## src/rtl/cxd2545_pkg.sv

```systemverilog
// Shared definitions for the CXD2545 emulator SubQ output path.
//   state_e          : serializer sequencing states
//   SUBQ_NBITS       : bits in one SubQ frame
//   SCOR_CYCLES_DEF  : default SCOR high time in sys_clk cycles
//   TIMEOUT_DEF      : default SQCK inactivity limit in sys_clk cycles
package cxd2545_pkg;

    typedef enum logic [1:0] {
        IDLE    = 2'd0,
        SCOR_HI = 2'd1,
        SHIFT   = 2'd2
    } state_e;

    localparam int SUBQ_NBITS      = 80;
    localparam int SCOR_CYCLES_DEF = 64;
    localparam int TIMEOUT_DEF     = 65535;

endpackage

```

## src/rtl/cxd2545_edge_det.sv

```systemverilog
// Registered edge detector for an already-synchronised level input.
// The previous level is held in a flop; rise/fall are combinational
// comparisons of the current input against that flop.
//   clk          : clock
//   rst_n        : asynchronous active-low reset
//   sig          : level input
//   rise         : high for the cycle in which sig is 1 and was 0
//   fall         : high for the cycle in which sig is 0 and was 1
module cxd2545_edge_det
    import cxd2545_pkg::*;
#(
    // Idle level of the input; the previous-level flop resets to it so that
    // reset release never produces a spurious edge.
    parameter logic RESET_LEVEL = 1'b1
) (
    input  logic clk,
    input  logic rst_n,
    input  logic sig,
    output logic rise,
    output logic fall
);

    logic sig_prev_q;
    logic sig_prev_d;

    always_comb begin
        sig_prev_d = sig;
    end

    always_ff @(posedge clk or negedge rst_n) begin
        if (!rst_n) begin
            sig_prev_q <= RESET_LEVEL;
        end else begin
            sig_prev_q <= sig_prev_d;
        end
    end

    assign rise = sig & ~sig_prev_q;
    assign fall = ~sig & sig_prev_q;

endmodule

```

## src/rtl/cxd2545_subq_serializer.sv

```systemverilog
// SubQ frame serializer: accepts one frame per sector into a pending buffer,
// announces it with SCOR, then shifts it out LSB first on SQSO, one bit per
// rising SQCK edge from the host. A second frame may be queued while the
// current one is shifting.
//   sys_clk      : system clock
//   reset_n      : asynchronous active-low reset
//   load_valid   : frame offered
//   load_data    : frame, bit 0 transmitted first
//   load_ready   : pending buffer empty (accept on load_valid && load_ready)
//   sqck         : host shift clock, synchronised, idle high
//   scor         : subcode sync flag
//   sqso         : serial SubQ data
//   busy         : not idle
//   frame_done   : one-cycle pulse after the last bit has been shifted
//   frame_abort  : one-cycle pulse when the host stops clocking mid-frame
module cxd2545_subq_serializer
    import cxd2545_pkg::*;
#(
    parameter int NBITS       = SUBQ_NBITS,
    parameter int SCOR_CYCLES = SCOR_CYCLES_DEF,
    parameter int TIMEOUT     = TIMEOUT_DEF
) (
    input  logic             sys_clk,
    input  logic             reset_n,
    input  logic             load_valid,
    input  logic [NBITS-1:0] load_data,
    output logic             load_ready,
    input  logic             sqck,
    output logic             scor,
    output logic             sqso,
    output logic             busy,
    output logic             frame_done,
    output logic             frame_abort
);

    localparam int               CNT_W     = $clog2(NBITS + 1);
    localparam logic [CNT_W-1:0] LAST_CNT  = CNT_W'(NBITS);
    localparam logic [15:0]      TMO       = 16'(TIMEOUT);
    localparam logic [15:0]      SCOR_LAST = 16'(SCOR_CYCLES - 1);

    state_e             state_q, state_d;
    logic [NBITS-1:0]   shreg_q, shreg_d;
    logic [NBITS-1:0]   pend_q, pend_d;
    logic               pend_full_q, pend_full_d;
    logic [CNT_W-1:0]   bit_cnt_q, bit_cnt_d;
    logic [15:0]        timer_q, timer_d;
    logic               done_q, done_d;
    logic               abort_q, abort_d;

    logic               sqck_rise;
    logic               sqck_fall_unused;
    logic [CNT_W-1:0]   bit_cnt_inc;
    logic [15:0]        timer_inc;

    cxd2545_edge_det #(
        .RESET_LEVEL (1'b1)
    ) u_sqck_edge (
        .clk   (sys_clk),
        .rst_n (reset_n),
        .sig   (sqck),
        .rise  (sqck_rise),
        .fall  (sqck_fall_unused)
    );

    assign load_ready  = ~pend_full_q;
    assign scor        = (state_q == SCOR_HI);
    assign busy        = (state_q != IDLE);
    // Data is only presented while a frame is active; IDLE forces 0 so stale
    // shift-register contents never leak onto the pin.
    assign sqso        = (state_q != IDLE) & shreg_q[0];
    assign frame_done  = done_q;
    assign frame_abort = abort_q;

    always_comb begin
        state_d     = state_q;
        shreg_d     = shreg_q;
        pend_d      = pend_q;
        pend_full_d = pend_full_q;
        bit_cnt_d   = bit_cnt_q;
        timer_d     = timer_q;
        done_d      = 1'b0;
        abort_d     = 1'b0;

        bit_cnt_inc = bit_cnt_q + 1'b1;
        // Saturating so a very large TIMEOUT can never be skipped by a wrap.
        timer_inc   = (timer_q == 16'hFFFF) ? timer_q : timer_q + 16'd1;

        // Loads only land while the buffer is empty, so this never collides
        // with IDLE draining the buffer in the same cycle.
        if (load_valid && load_ready) begin
            pend_d      = load_data;
            pend_full_d = 1'b1;
        end

        case (state_q)
            IDLE: begin
                if (pend_full_q) begin
                    shreg_d     = pend_q;
                    pend_full_d = 1'b0;
                    bit_cnt_d   = '0;
                    timer_d     = '0;
                    state_d     = SCOR_HI;
                end
            end

            SCOR_HI, SHIFT: begin
                if (sqck_rise) begin
                    // An early host clock in SCOR_HI cuts SCOR short and
                    // consumes bit 0 exactly like a normal shift.
                    shreg_d   = shreg_q >> 1;
                    bit_cnt_d = bit_cnt_inc;
                    timer_d   = '0;
                    state_d   = SHIFT;
                    if (bit_cnt_inc == LAST_CNT) begin
                        done_d  = 1'b1;
                        state_d = IDLE;
                    end
                end else if (state_q == SCOR_HI) begin
                    // timer doubles as the SCOR duration counter here
                    if (timer_q == SCOR_LAST) begin
                        timer_d = '0;
                        state_d = SHIFT;
                    end else begin
                        timer_d = timer_inc;
                    end
                end else if (timer_inc == TMO) begin
                    // Pending frame is kept; IDLE launches it next cycle.
                    abort_d = 1'b1;
                    state_d = IDLE;
                end else begin
                    timer_d = timer_inc;
                end
            end

            default: begin
                state_d = IDLE;
            end
        endcase
    end

    always_ff @(posedge sys_clk or negedge reset_n) begin
        if (!reset_n) begin
            state_q     <= IDLE;
            pend_full_q <= 1'b0;
            bit_cnt_q   <= '0;
            timer_q     <= '0;
            done_q      <= 1'b0;
            abort_q     <= 1'b0;
        end else begin
            state_q     <= state_d;
            pend_full_q <= pend_full_d;
            bit_cnt_q   <= bit_cnt_d;
            timer_q     <= timer_d;
            done_q      <= done_d;
            abort_q     <= abort_d;
        end
    end

    // Frame data needs no reset: it is qualified by pend_full_q and state_q.
    always_ff @(posedge sys_clk) begin
        shreg_q <= shreg_d;
        pend_q  <= pend_d;
    end

endmodule

```

## config.mk

```make
export PLATFORM = ihp-sg13g2
export DESIGN_NAME = cxd2545_subq_serializer
export DESIGN_NICKNAME = d
export VERILOG_FILES = /design/src/rtl/cxd2545_pkg.sv /design/src/rtl/cxd2545_edge_det.sv /design/src/rtl/cxd2545_subq_serializer.sv
export SDC_FILE = /design/constraint.sdc
export NUM_CORES = 1
export LEC_CHECK = 0
export BUFFER_PORTS_ARGS = -buffer_cell sg13g2_buf_4
export CAP_MARGIN = 20
export CORE_ASPECT_RATIO = 0.5
export CORE_MARGIN = 35
export CORE_UTILIZATION = 33
export CTS_CLUSTER_SIZE = 8
export DETAILED_ROUTE_END_ITERATION = 8
export SETUP_SLACK_MARGIN = 0.3
export SYNTH_ARGS = -nofsm -noshare
export SYNTH_HDL_FRONTEND = slang
export SYNTH_SLANG_ARGS = --single-unit
```

## constraint.sdc

```tcl
create_clock -name sys_clk -period 2.55 [get_ports sys_clk]
set_input_delay 0.1275 -clock sys_clk [delete_from_list [all_inputs] [get_ports sys_clk]]
set_output_delay 0.1275 -clock sys_clk [all_outputs]
set_load 0.005 [all_outputs]
```

# Word-level counts from Yosys, hierarchy flattened
# Cells that the tools add are included.
dict set report totals {
  ff_bits 189
}
dict set report classes {
  addsub 2
  n_eq_ne 11
  muxes 30
  n_bitwise 4
  n_reduce_logical 8
}
# cell n
set ops {}
lappend ops {{two-way mux 80 bit} 2}
lappend ops {{case mux 80 bit (2 select lines)} 1}
lappend ops {{two-way mux 16 bit} 6}
lappend ops {{== test 16 bit (second input constant)} 2}
lappend ops {{case mux 16 bit (2 select lines)} 1}
lappend ops {{adder 16 x 1 -> 16 bit (second input constant)} 1}
lappend ops {{== test 16 x 6 -> 1 bit (second input constant)} 1}
lappend ops {{two-way mux 7 bit} 2}
lappend ops {{case mux 7 bit (2 select lines)} 1}
lappend ops {{two-way mux 2 bit} 6}
lappend ops {{inequality test 4 bit (second input constant)} 3}
lappend ops {{two-way mux 1 bit} 10}
lappend ops {{AND reduction 3 bit} 3}
lappend ops {{adder 7 x 1 -> 7 bit (second input constant)} 1}
lappend ops {{== test 7 bit (second input constant)} 1}
lappend ops {{inequality test 2 bit (second input constant)} 2}
lappend ops {{case mux 2 bit (2 select lines)} 1}
lappend ops {{nonzero test 2 bit} 2}
lappend ops {{bitwise AND 1 bit} 2}
lappend ops {{== test 2 x 1 -> 1 bit (second input constant)} 1}
lappend ops {{== test 2 bit (second input constant)} 1}
lappend ops {{logical NOT 2 bit} 1}
lappend ops {{NOT 1 bit} 2}
lappend ops {{OR reduction 2 bit} 1}
lappend ops {{logical AND 1 bit} 1}

# Logic depth before layout (Yosys ltp)
# Gate-level depths: netlist of the first run.
dict set report logic_depth {
  depth_word 7
  depth_mapped 9
}

# Cells and area by module
# From an unflattened synthesis of the first run, not the netlist that was laid out.
dict set report unflattened {
  hier_cells 822
  hier_area_um2 15657.7
}
# module n_inst cells_each area_per_inst_um2
set modules_own_cells {}
lappend modules_own_cells {cxd2545_subq_serializer 1 818 15586.9}
lappend modules_own_cells {cxd2545_edge_det 1 4 70.8}

# Worst setup path before layout of the first run
# OpenSTA, ideal clock, no wires.
dict set report synth_path {
  path_type {register to register}
  from {register timer_q[8]}
  to {register timer_q[14]}
  setup_ns 0.123
  arrival_ns 1.087
  slack_ns 1.340
  path_stages_with_launch 6
  n_path_buf 0
  path_cell_list {dfrbpq_1 nand4_1 nor4_2 and3_1 and4_1 nor3_2}
}
dict set report synth_between {
  elab_chain_len 6
}
# element line
set synth_rtl {}
lappend synth_rtl {{start: declaration} cxd2545_subq_serializer.sv:46} ;# logic [15:0] timer_q, timer_d;
lappend synth_rtl {{start signal: assignment} cxd2545_subq_serializer.sv:153} ;# timer_q <= timer_d;
lappend synth_rtl {{branches (longest 6 deep; another with adder 16 x 1 -> 16 bit)} n/a}
# Several ways; the timed one is not identified. The select of a mux whose other input is x is not followed.
# A chain may end at the register's enable or synchronous reset.

# Worst setup path in the final report of the first run
dict set report layout_path {
  from {input sqck}
  to {register shreg_q[29]}
}
dict set report layout_between {
  elab_chain_len 3
}
# element line
set layout_rtl {}
lappend layout_rtl {{start: declaration} cxd2545_subq_serializer.sv:28} ;# input logic sqck,
lappend layout_rtl {{bitwise AND 1 bit} cxd2545_edge_det.sv:38} ;# assign rise = sig & ~sig_prev_q;
lappend layout_rtl {{inequality test 2 bit (no source line)} n/a}
lappend layout_rtl {{AND reduction 3 bit (no source line)} n/a}
lappend layout_rtl {{end signal: assignment} cxd2545_subq_serializer.sv:161} ;# shreg_q <= shreg_d;
lappend layout_rtl {{end: declaration} cxd2545_subq_serializer.sv:42} ;# logic [NBITS-1:0] shreg_q, shreg_d;
# No other way between the ends.

==> results of run 1 <==
cells by family (layout without fill, tap and decap cells):
| logic type | after synthesis | in the layout | share of synthesized area |
|---|---|---|---|
| multiplexers | 239 | 239 | 0.282 |
| buffers and inverters | 61 | 229 | 0.0297 |
| other | 1 | 160 | 0.000472 |
| flip-flops | 189 | 189 | 0.602 |
| XOR/XNOR | 2 | 2 | 0.00189 |
| AND/OR/NAND/NOR | 80 | 80 | 0.0495 |
| AO/OA/AOI/OAI | 53 | 53 | 0.0341 |
repair_timing:
| item | 4_1_cts | 5_1_grt |
|---|---|---|
| endpoints found under the hold margin | 14 | 0 |
| setup buffers | 0 | 0 |
| hold buffers | 14 | 0 |
cells in the mapped netlist:
master    number
mux2_1       239
dfrbpq_1     189
inv_1         21
buf_1         20
o21ai_1       20
buf_2         17
nand3_1       16
a21oi_1       15
a22oi_1       13
nand2_1       13
nor2_1        13
nand2b_1       8
nand4_1        7
a21o_1         4
nor4_1         4
and2_1         3
and3_1         3
buf_4          3
and4_1         2
nor2b_1        2
nor3_1         2
nor4_2         2
or2_1          2
xnor2_1        2
a221oi_1       1
nor2_2         1
nor3_2         1
or4_1          1
tiehi          1
power breakdown:
| part | switching [mW] | internal (mW) |
|---|---|---|
| registers | 0.542 | 5.94 |
| logic | 1.28 | 2.34 |
| clock network | 1.04 | 2.78 |
per-layer routing:
| metal | GRT usage | routed length (um) |
|---|---|---|
| Metal2 | 0.118 | 16700 |
| Metal3 | 0.0489 | 8170 |
| Metal4 | 0 | 295 |
| Metal5 | 0 | 0 |
how the worst max path moves through the flow:
stage,endpoint,depth (start not counted)
6_report,shreg_q[29],9
5_1_grt,shreg_q[31],9
4_1_cts,shreg_q[29],9
3_5_place_dp,shreg_q[29],7
3_3_place_gp,shreg_q[34],7
2_1_floorplan,timer_q[14],5
sequential cells by signal, summed over array words and instances (netlist names):
name,count
timer_q,16
state_q,2
pend_q,80
pend_full_q,1
bit_cnt_q,7
u_sqck_edge.sig_prev_q,1
frame_done,1
frame_abort,1
shreg_q,80
worst max-delay path: cells and delay by family:
kind | cells | cell delay (ns)
multiplexers | 2 | 0.34
AO/OA/AOI/OAI | 1 | 0.20
AND/OR/NAND/NOR | 1 | 0.15
buffers and inverters | 5 | 1.08
metrics by stage:
stage	hold slack, ns	util
floorplan	0.178	-
global placement	0.265	0.398
detailed placement	0.270	0.398
CTS	0.000349	0.453
global route	0.00260	0.453
finish	0.0337	0.453
layout make-up:
| cell class | count | area, sq um |
|---|---|---|
| tie cells | 160 | 1160 |
| repair buffers | 156 | 1920 |
| inverters | 21 | 114 |
| flip-flops and latches | 189 | 9260 |
| fillers | 2477 | 24600 |
| multi-input cells | 374 | 5650 |
| clock buffers | 49 | 2220 |
| clock inverters | 3 | 16.3 |
==> results.yml, run 1 <==
run_status:
  outcome: "finished, violations left"
  violations: "max-fanout violations"
worst_setup_path:
  r2r_setup_slack_ns: 0.89
  critical_path_class: "input pin to flop"
  critPathMaxStageDelay_ns: 0.35
  required_ns: 2.72
  crit_start: "sqck"
  end_kind: "flop"
  r2r.worst_path.cells: 6
  cp_slowest_cell: "dlygate4sd3_1"
  worstPathCellList: "dlygate4sd3_1, buf_4, and2_1, mux2_1, a21o_1, buf_1, buf_2, buf_1, mux2_1"
  r2r-start: "state_q[0]"
  timing.rr.end: "shreg_q[71]"
  crit_fanout: 8
  cp-start-kind: "input pin"
  cp_data_arrival_time_ns: 1.89
sta:
  finClkSkew_ns: 0.00427
  drv_fanout: 1
  period_needed_ns: 1.72
  maxSlewViolCount: 0
  fin_crit_sh: 0.676
  hold_viol_final: 0
  rsz0062_at_grt: "false"
  fmax_mhz: 580
  tightest_slew_ns: 0.439
  setup_ws_ns: 0.827
  max-slew-margin-rel: 0.825
  setup_viol: 0
  tns_ns: 0
floorplanning:
  dieArea_sq_mm: 0.0835
  die_h_um: 223
  fp-row-count: 39
  core_area_sq_mm: 0.0449
  die_width_um: 375
  io_pins: 90
  initial_core_util: 0.342
  tap_cells: 0
clock_tree:
  post_cts_resized: 0
  numCtsBuffers: 49
  clkLatencyLatePin_ns: 0.29
  clock_path_buffers: 3
  h-tree-depth: 5
  cts_root_buf: "buf_16"
  cts.sinks: 189
  cts_tree: "built"
  path_clk_slew_ns: 0.02
place:
  place_inst: 886
  dp_slack_ns: 0.888
  hpwlAfterDp_um: 19400
  dpl_cell_area_sq_mm: 0.0179
  gp_congestion: 0.453
  io_buffers: 89
hold_path:
  worstHoldEndpoint: "pend_q[77]"
  hold_start: "load_data[77]"
  holdPathStages: 2
  hold_path_class: "input pin to flop"
power_and_ir_drop:
  ir_worst_vdd_uv: 7890
  p_total_mw: 13.9
  p_leak_nw: 1710
  powerDensity_mw_per_mm2: 685
route:
  remaining_drc_errors: 0
  antenna_left: 0
  firstDrtPassIters: 4
  wl_per_cell_um: 26.5
  wirelength_um: 25200
  vias_per_cell: 5.41
  drt_iter0_markers: 220
  vias: 5147
synthesis:
  synth_cell_types: 29
  netlist_instances: 625
  synth_seq_cells: 189
  yosysTopAreaCell: "dfrbpq_1"
  yosys_warnings: 1
  syn_area_sq_mm: 0.0154
  seq_area_frac_synth: 0.602
  avgSynthCellArea_sq_um: 24.6
  synth_area_leaders: "dfrbpq_1 60%, mux2_1 28%, o21ai_1 1.2%"
  synth_top_area_share: 0.602
finish:
  nets: 1035
  drive_gt1_frac: 0.157
  antenna_cells: 0
  final_cell_area_sq_mm: 0.0203
  final_cell_mix: "239 x mux2_1, 189 x dfrbpq_1, 160 x tiehi, 89 x buf_4, 49 x buf_16"
  final_common_cell: "mux2_1"
  stdcell_count: 952
  syn2layout_area_growth_pct: 32.3
global_routing:
  gr-total-overflow: 0
  grt_pass1_vias: 5728
  grt_use_total: 0.0397
  grt_max_degree: 17
  grt_pass1_wl_um: 39400
  antenna_found_initial: 0
flow_run:
  maxCapViolations: 0
(Power assumes the default switching activity.)
==> run 2: changes to the inputs <==
==> constraint.sdc (replaced) <==
create_clock -name sys_clk -period 1.5 [get_ports sys_clk]
set_input_delay 0.075 -clock sys_clk [delete_from_list [all_inputs] [get_ports sys_clk]]
set_output_delay 0.075 -clock sys_clk [all_outputs]
set_load 0.005 [all_outputs]
==> results.yml, run 2 (synthesized netlist as in run 1, its figures left out) <==
worst_setup_path:
  cp-start-kind: "flop"
  required_ns: 1.65
  critical_path_class: "flop to flop"
  r2r.worst_path.cells: 7
  r2r-start: "timer_q[13]"
  crit_start: "timer_q[13]"
  end_kind: "flop"
  crit_fanout: 5
  worstSetupEndpoint: "timer_q[2]"
  timing.rr.end: "timer_q[2]"
  cp_data_arrival_time_ns: 1.37
  r2r_setup_slack_ns: 0.28
clock_tree:
  cts.sinks: 189
  clkLatencyLatePin_ns: 0.29
  path_clk_slew_ns: 0.02
  cts_tree: "built"
  h-tree-depth: 5
  numCtsBuffers: 49
  cts_root_buf: "buf_16"
  clock_path_buffers: 3
run_status:
  violations: "max-fanout violations"
  outcome: "finished, violations left"
sta:
  setup_viol: 0
  tightest_slew_ns: 0.234
  maxSlewViolCount: 0
  fmax_mhz: 820
  setup_ws_ns: 0.281
  tns_ns: 0
  max-slew-margin-rel: 0.907
  fin_crit_sh: 0.813
  rsz0062_at_grt: "true"
  hold_viol_final: 0
  drv_fanout: 1
  finClkSkew_ns: 0.00543
  period_needed_ns: 1.22
finish:
  top_regs: "pend_q x80, shreg_q x80, timer_q x16"
  nets: 1146
  antenna_cells: 0
  post-route-util: 0.493
  drive_gt1_frac: 0.186
  final_cell_mix: "239 x mux2_1, 182 x dfrbpq_1, 160 x tiehi, 105 x buf_4, 82 x dlygate4sd3_1"
  syn2layout_area_growth_pct: 44.1
  final_common_cell: "mux2_1"
global_routing:
  grt_max_degree: 17
  grt_use_total: 0.0422
  antenna_found_initial: 0
  grt_pass1_wl_um: 42100
  gr-total-overflow: 0
  grt_pass1_vias: 6191
floorplanning:
  tap_cells: 0
  die_h_um: 223
  core_area_sq_mm: 0.0449
  dieArea_sq_mm: 0.0835
  initial_core_util: 0.342
  die_width_um: 375
  fp-row-count: 39
  io_pins: 90
route:
  wl_per_cell_um: 25.8
  vias: 5630
  wirelength_um: 27500
  antenna_left: 0
  vias_per_cell: 5.30
  remaining_drc_errors: 0
  drt_iter0_markers: 233
  firstDrtPassIters: 4
place:
  io_buffers: 89
  gp_congestion: 0.453
  dp_slack_ns: 0.0763
  hpwlAfterDp_um: 20000
hold_path:
  hold_path_class: "input pin to flop"
  hold_start: "sqck"
power_and_ir_drop:
  powerDensity_mw_per_mm2: 1120
  p_leak_nw: 1640
  ir_worst_vdd_uv: 8880
flow_run:
  maxCapViolations: 0
[run 2: per-layer routing]
metal   up-vias  routed length (um)  GRT usage
Metal1     3122                   -          -
Metal2     2430               18100      0.124
Metal3       78                8890     0.0530
Metal4        0                 423          0
Metal5        -                   0          0
[run 2: worst min-delay path by stage]
stage                                         to  slack, ns  depth (start not counted)
after detailed placement  u_sqck_edge.sig_prev_q       0.21                          2
final                                frame_abort       0.11                          3
after global placement    u_sqck_edge.sig_prev_q       0.21                          2
after global routing                 frame_abort       0.09                          3
after CTS                            frame_abort       0.08                          3
after floorplan           u_sqck_edge.sig_prev_q       0.13                          1
[run 2: power by group]
part           internal, mW  switching [mW]
Clock                  4.74            1.82
Combinational          4.85            2.38
Sequential             10.1           0.880
[run 2: final cells by class]
type / count / area [sq um]
clock buffers: 49 / 2220
clock inverters: 3 / 16.3
fillers: 2356 / 22800
inverters: 21 / 114
multi-input cells: 374 / 5660
flip-flops and latches: 189 / 9270
tie cells: 160 / 1160
repair buffers: 267 / 3700
[run 2: metrics by stage]
step | std cells | hold WS (ns) | cell area (sq um) | total power [mW]
final | 1063 | 0.111 | 22100 | 24.8
after global routing | 1063 | 0.0889 | 22100 | 25.8
after CTS | 1045 | 0.0794 | 21900 | 24.7
after detailed placement | 901 | 0.213 | 18200 | 17.8
after global placement | 901 | 0.212 | 18200 | 17.7
after floorplan | 784 | 0.126 | 16500 | 15.9
[run 2: repair_timing]
action / in CTS / in global routing
pin swaps: 8 / 14
setup endpoints to repair: 102 / 123
setup buffers: 10 / 18
gates resized for setup: 7 / 34
endpoints found under the hold margin: 84 / 0
hold buffers: 82 / 0
[run 2: worst max-delay path, cell delays in order, from the launching register on]
cell	delay [ns]
dfrbpq_1	0.22
nand3_1	0.13
buf_4	0.12
or4_1	0.26
nor2_2	0.08
buf_2	0.11
o21ai_1	0.07
a22oi_1	0.10
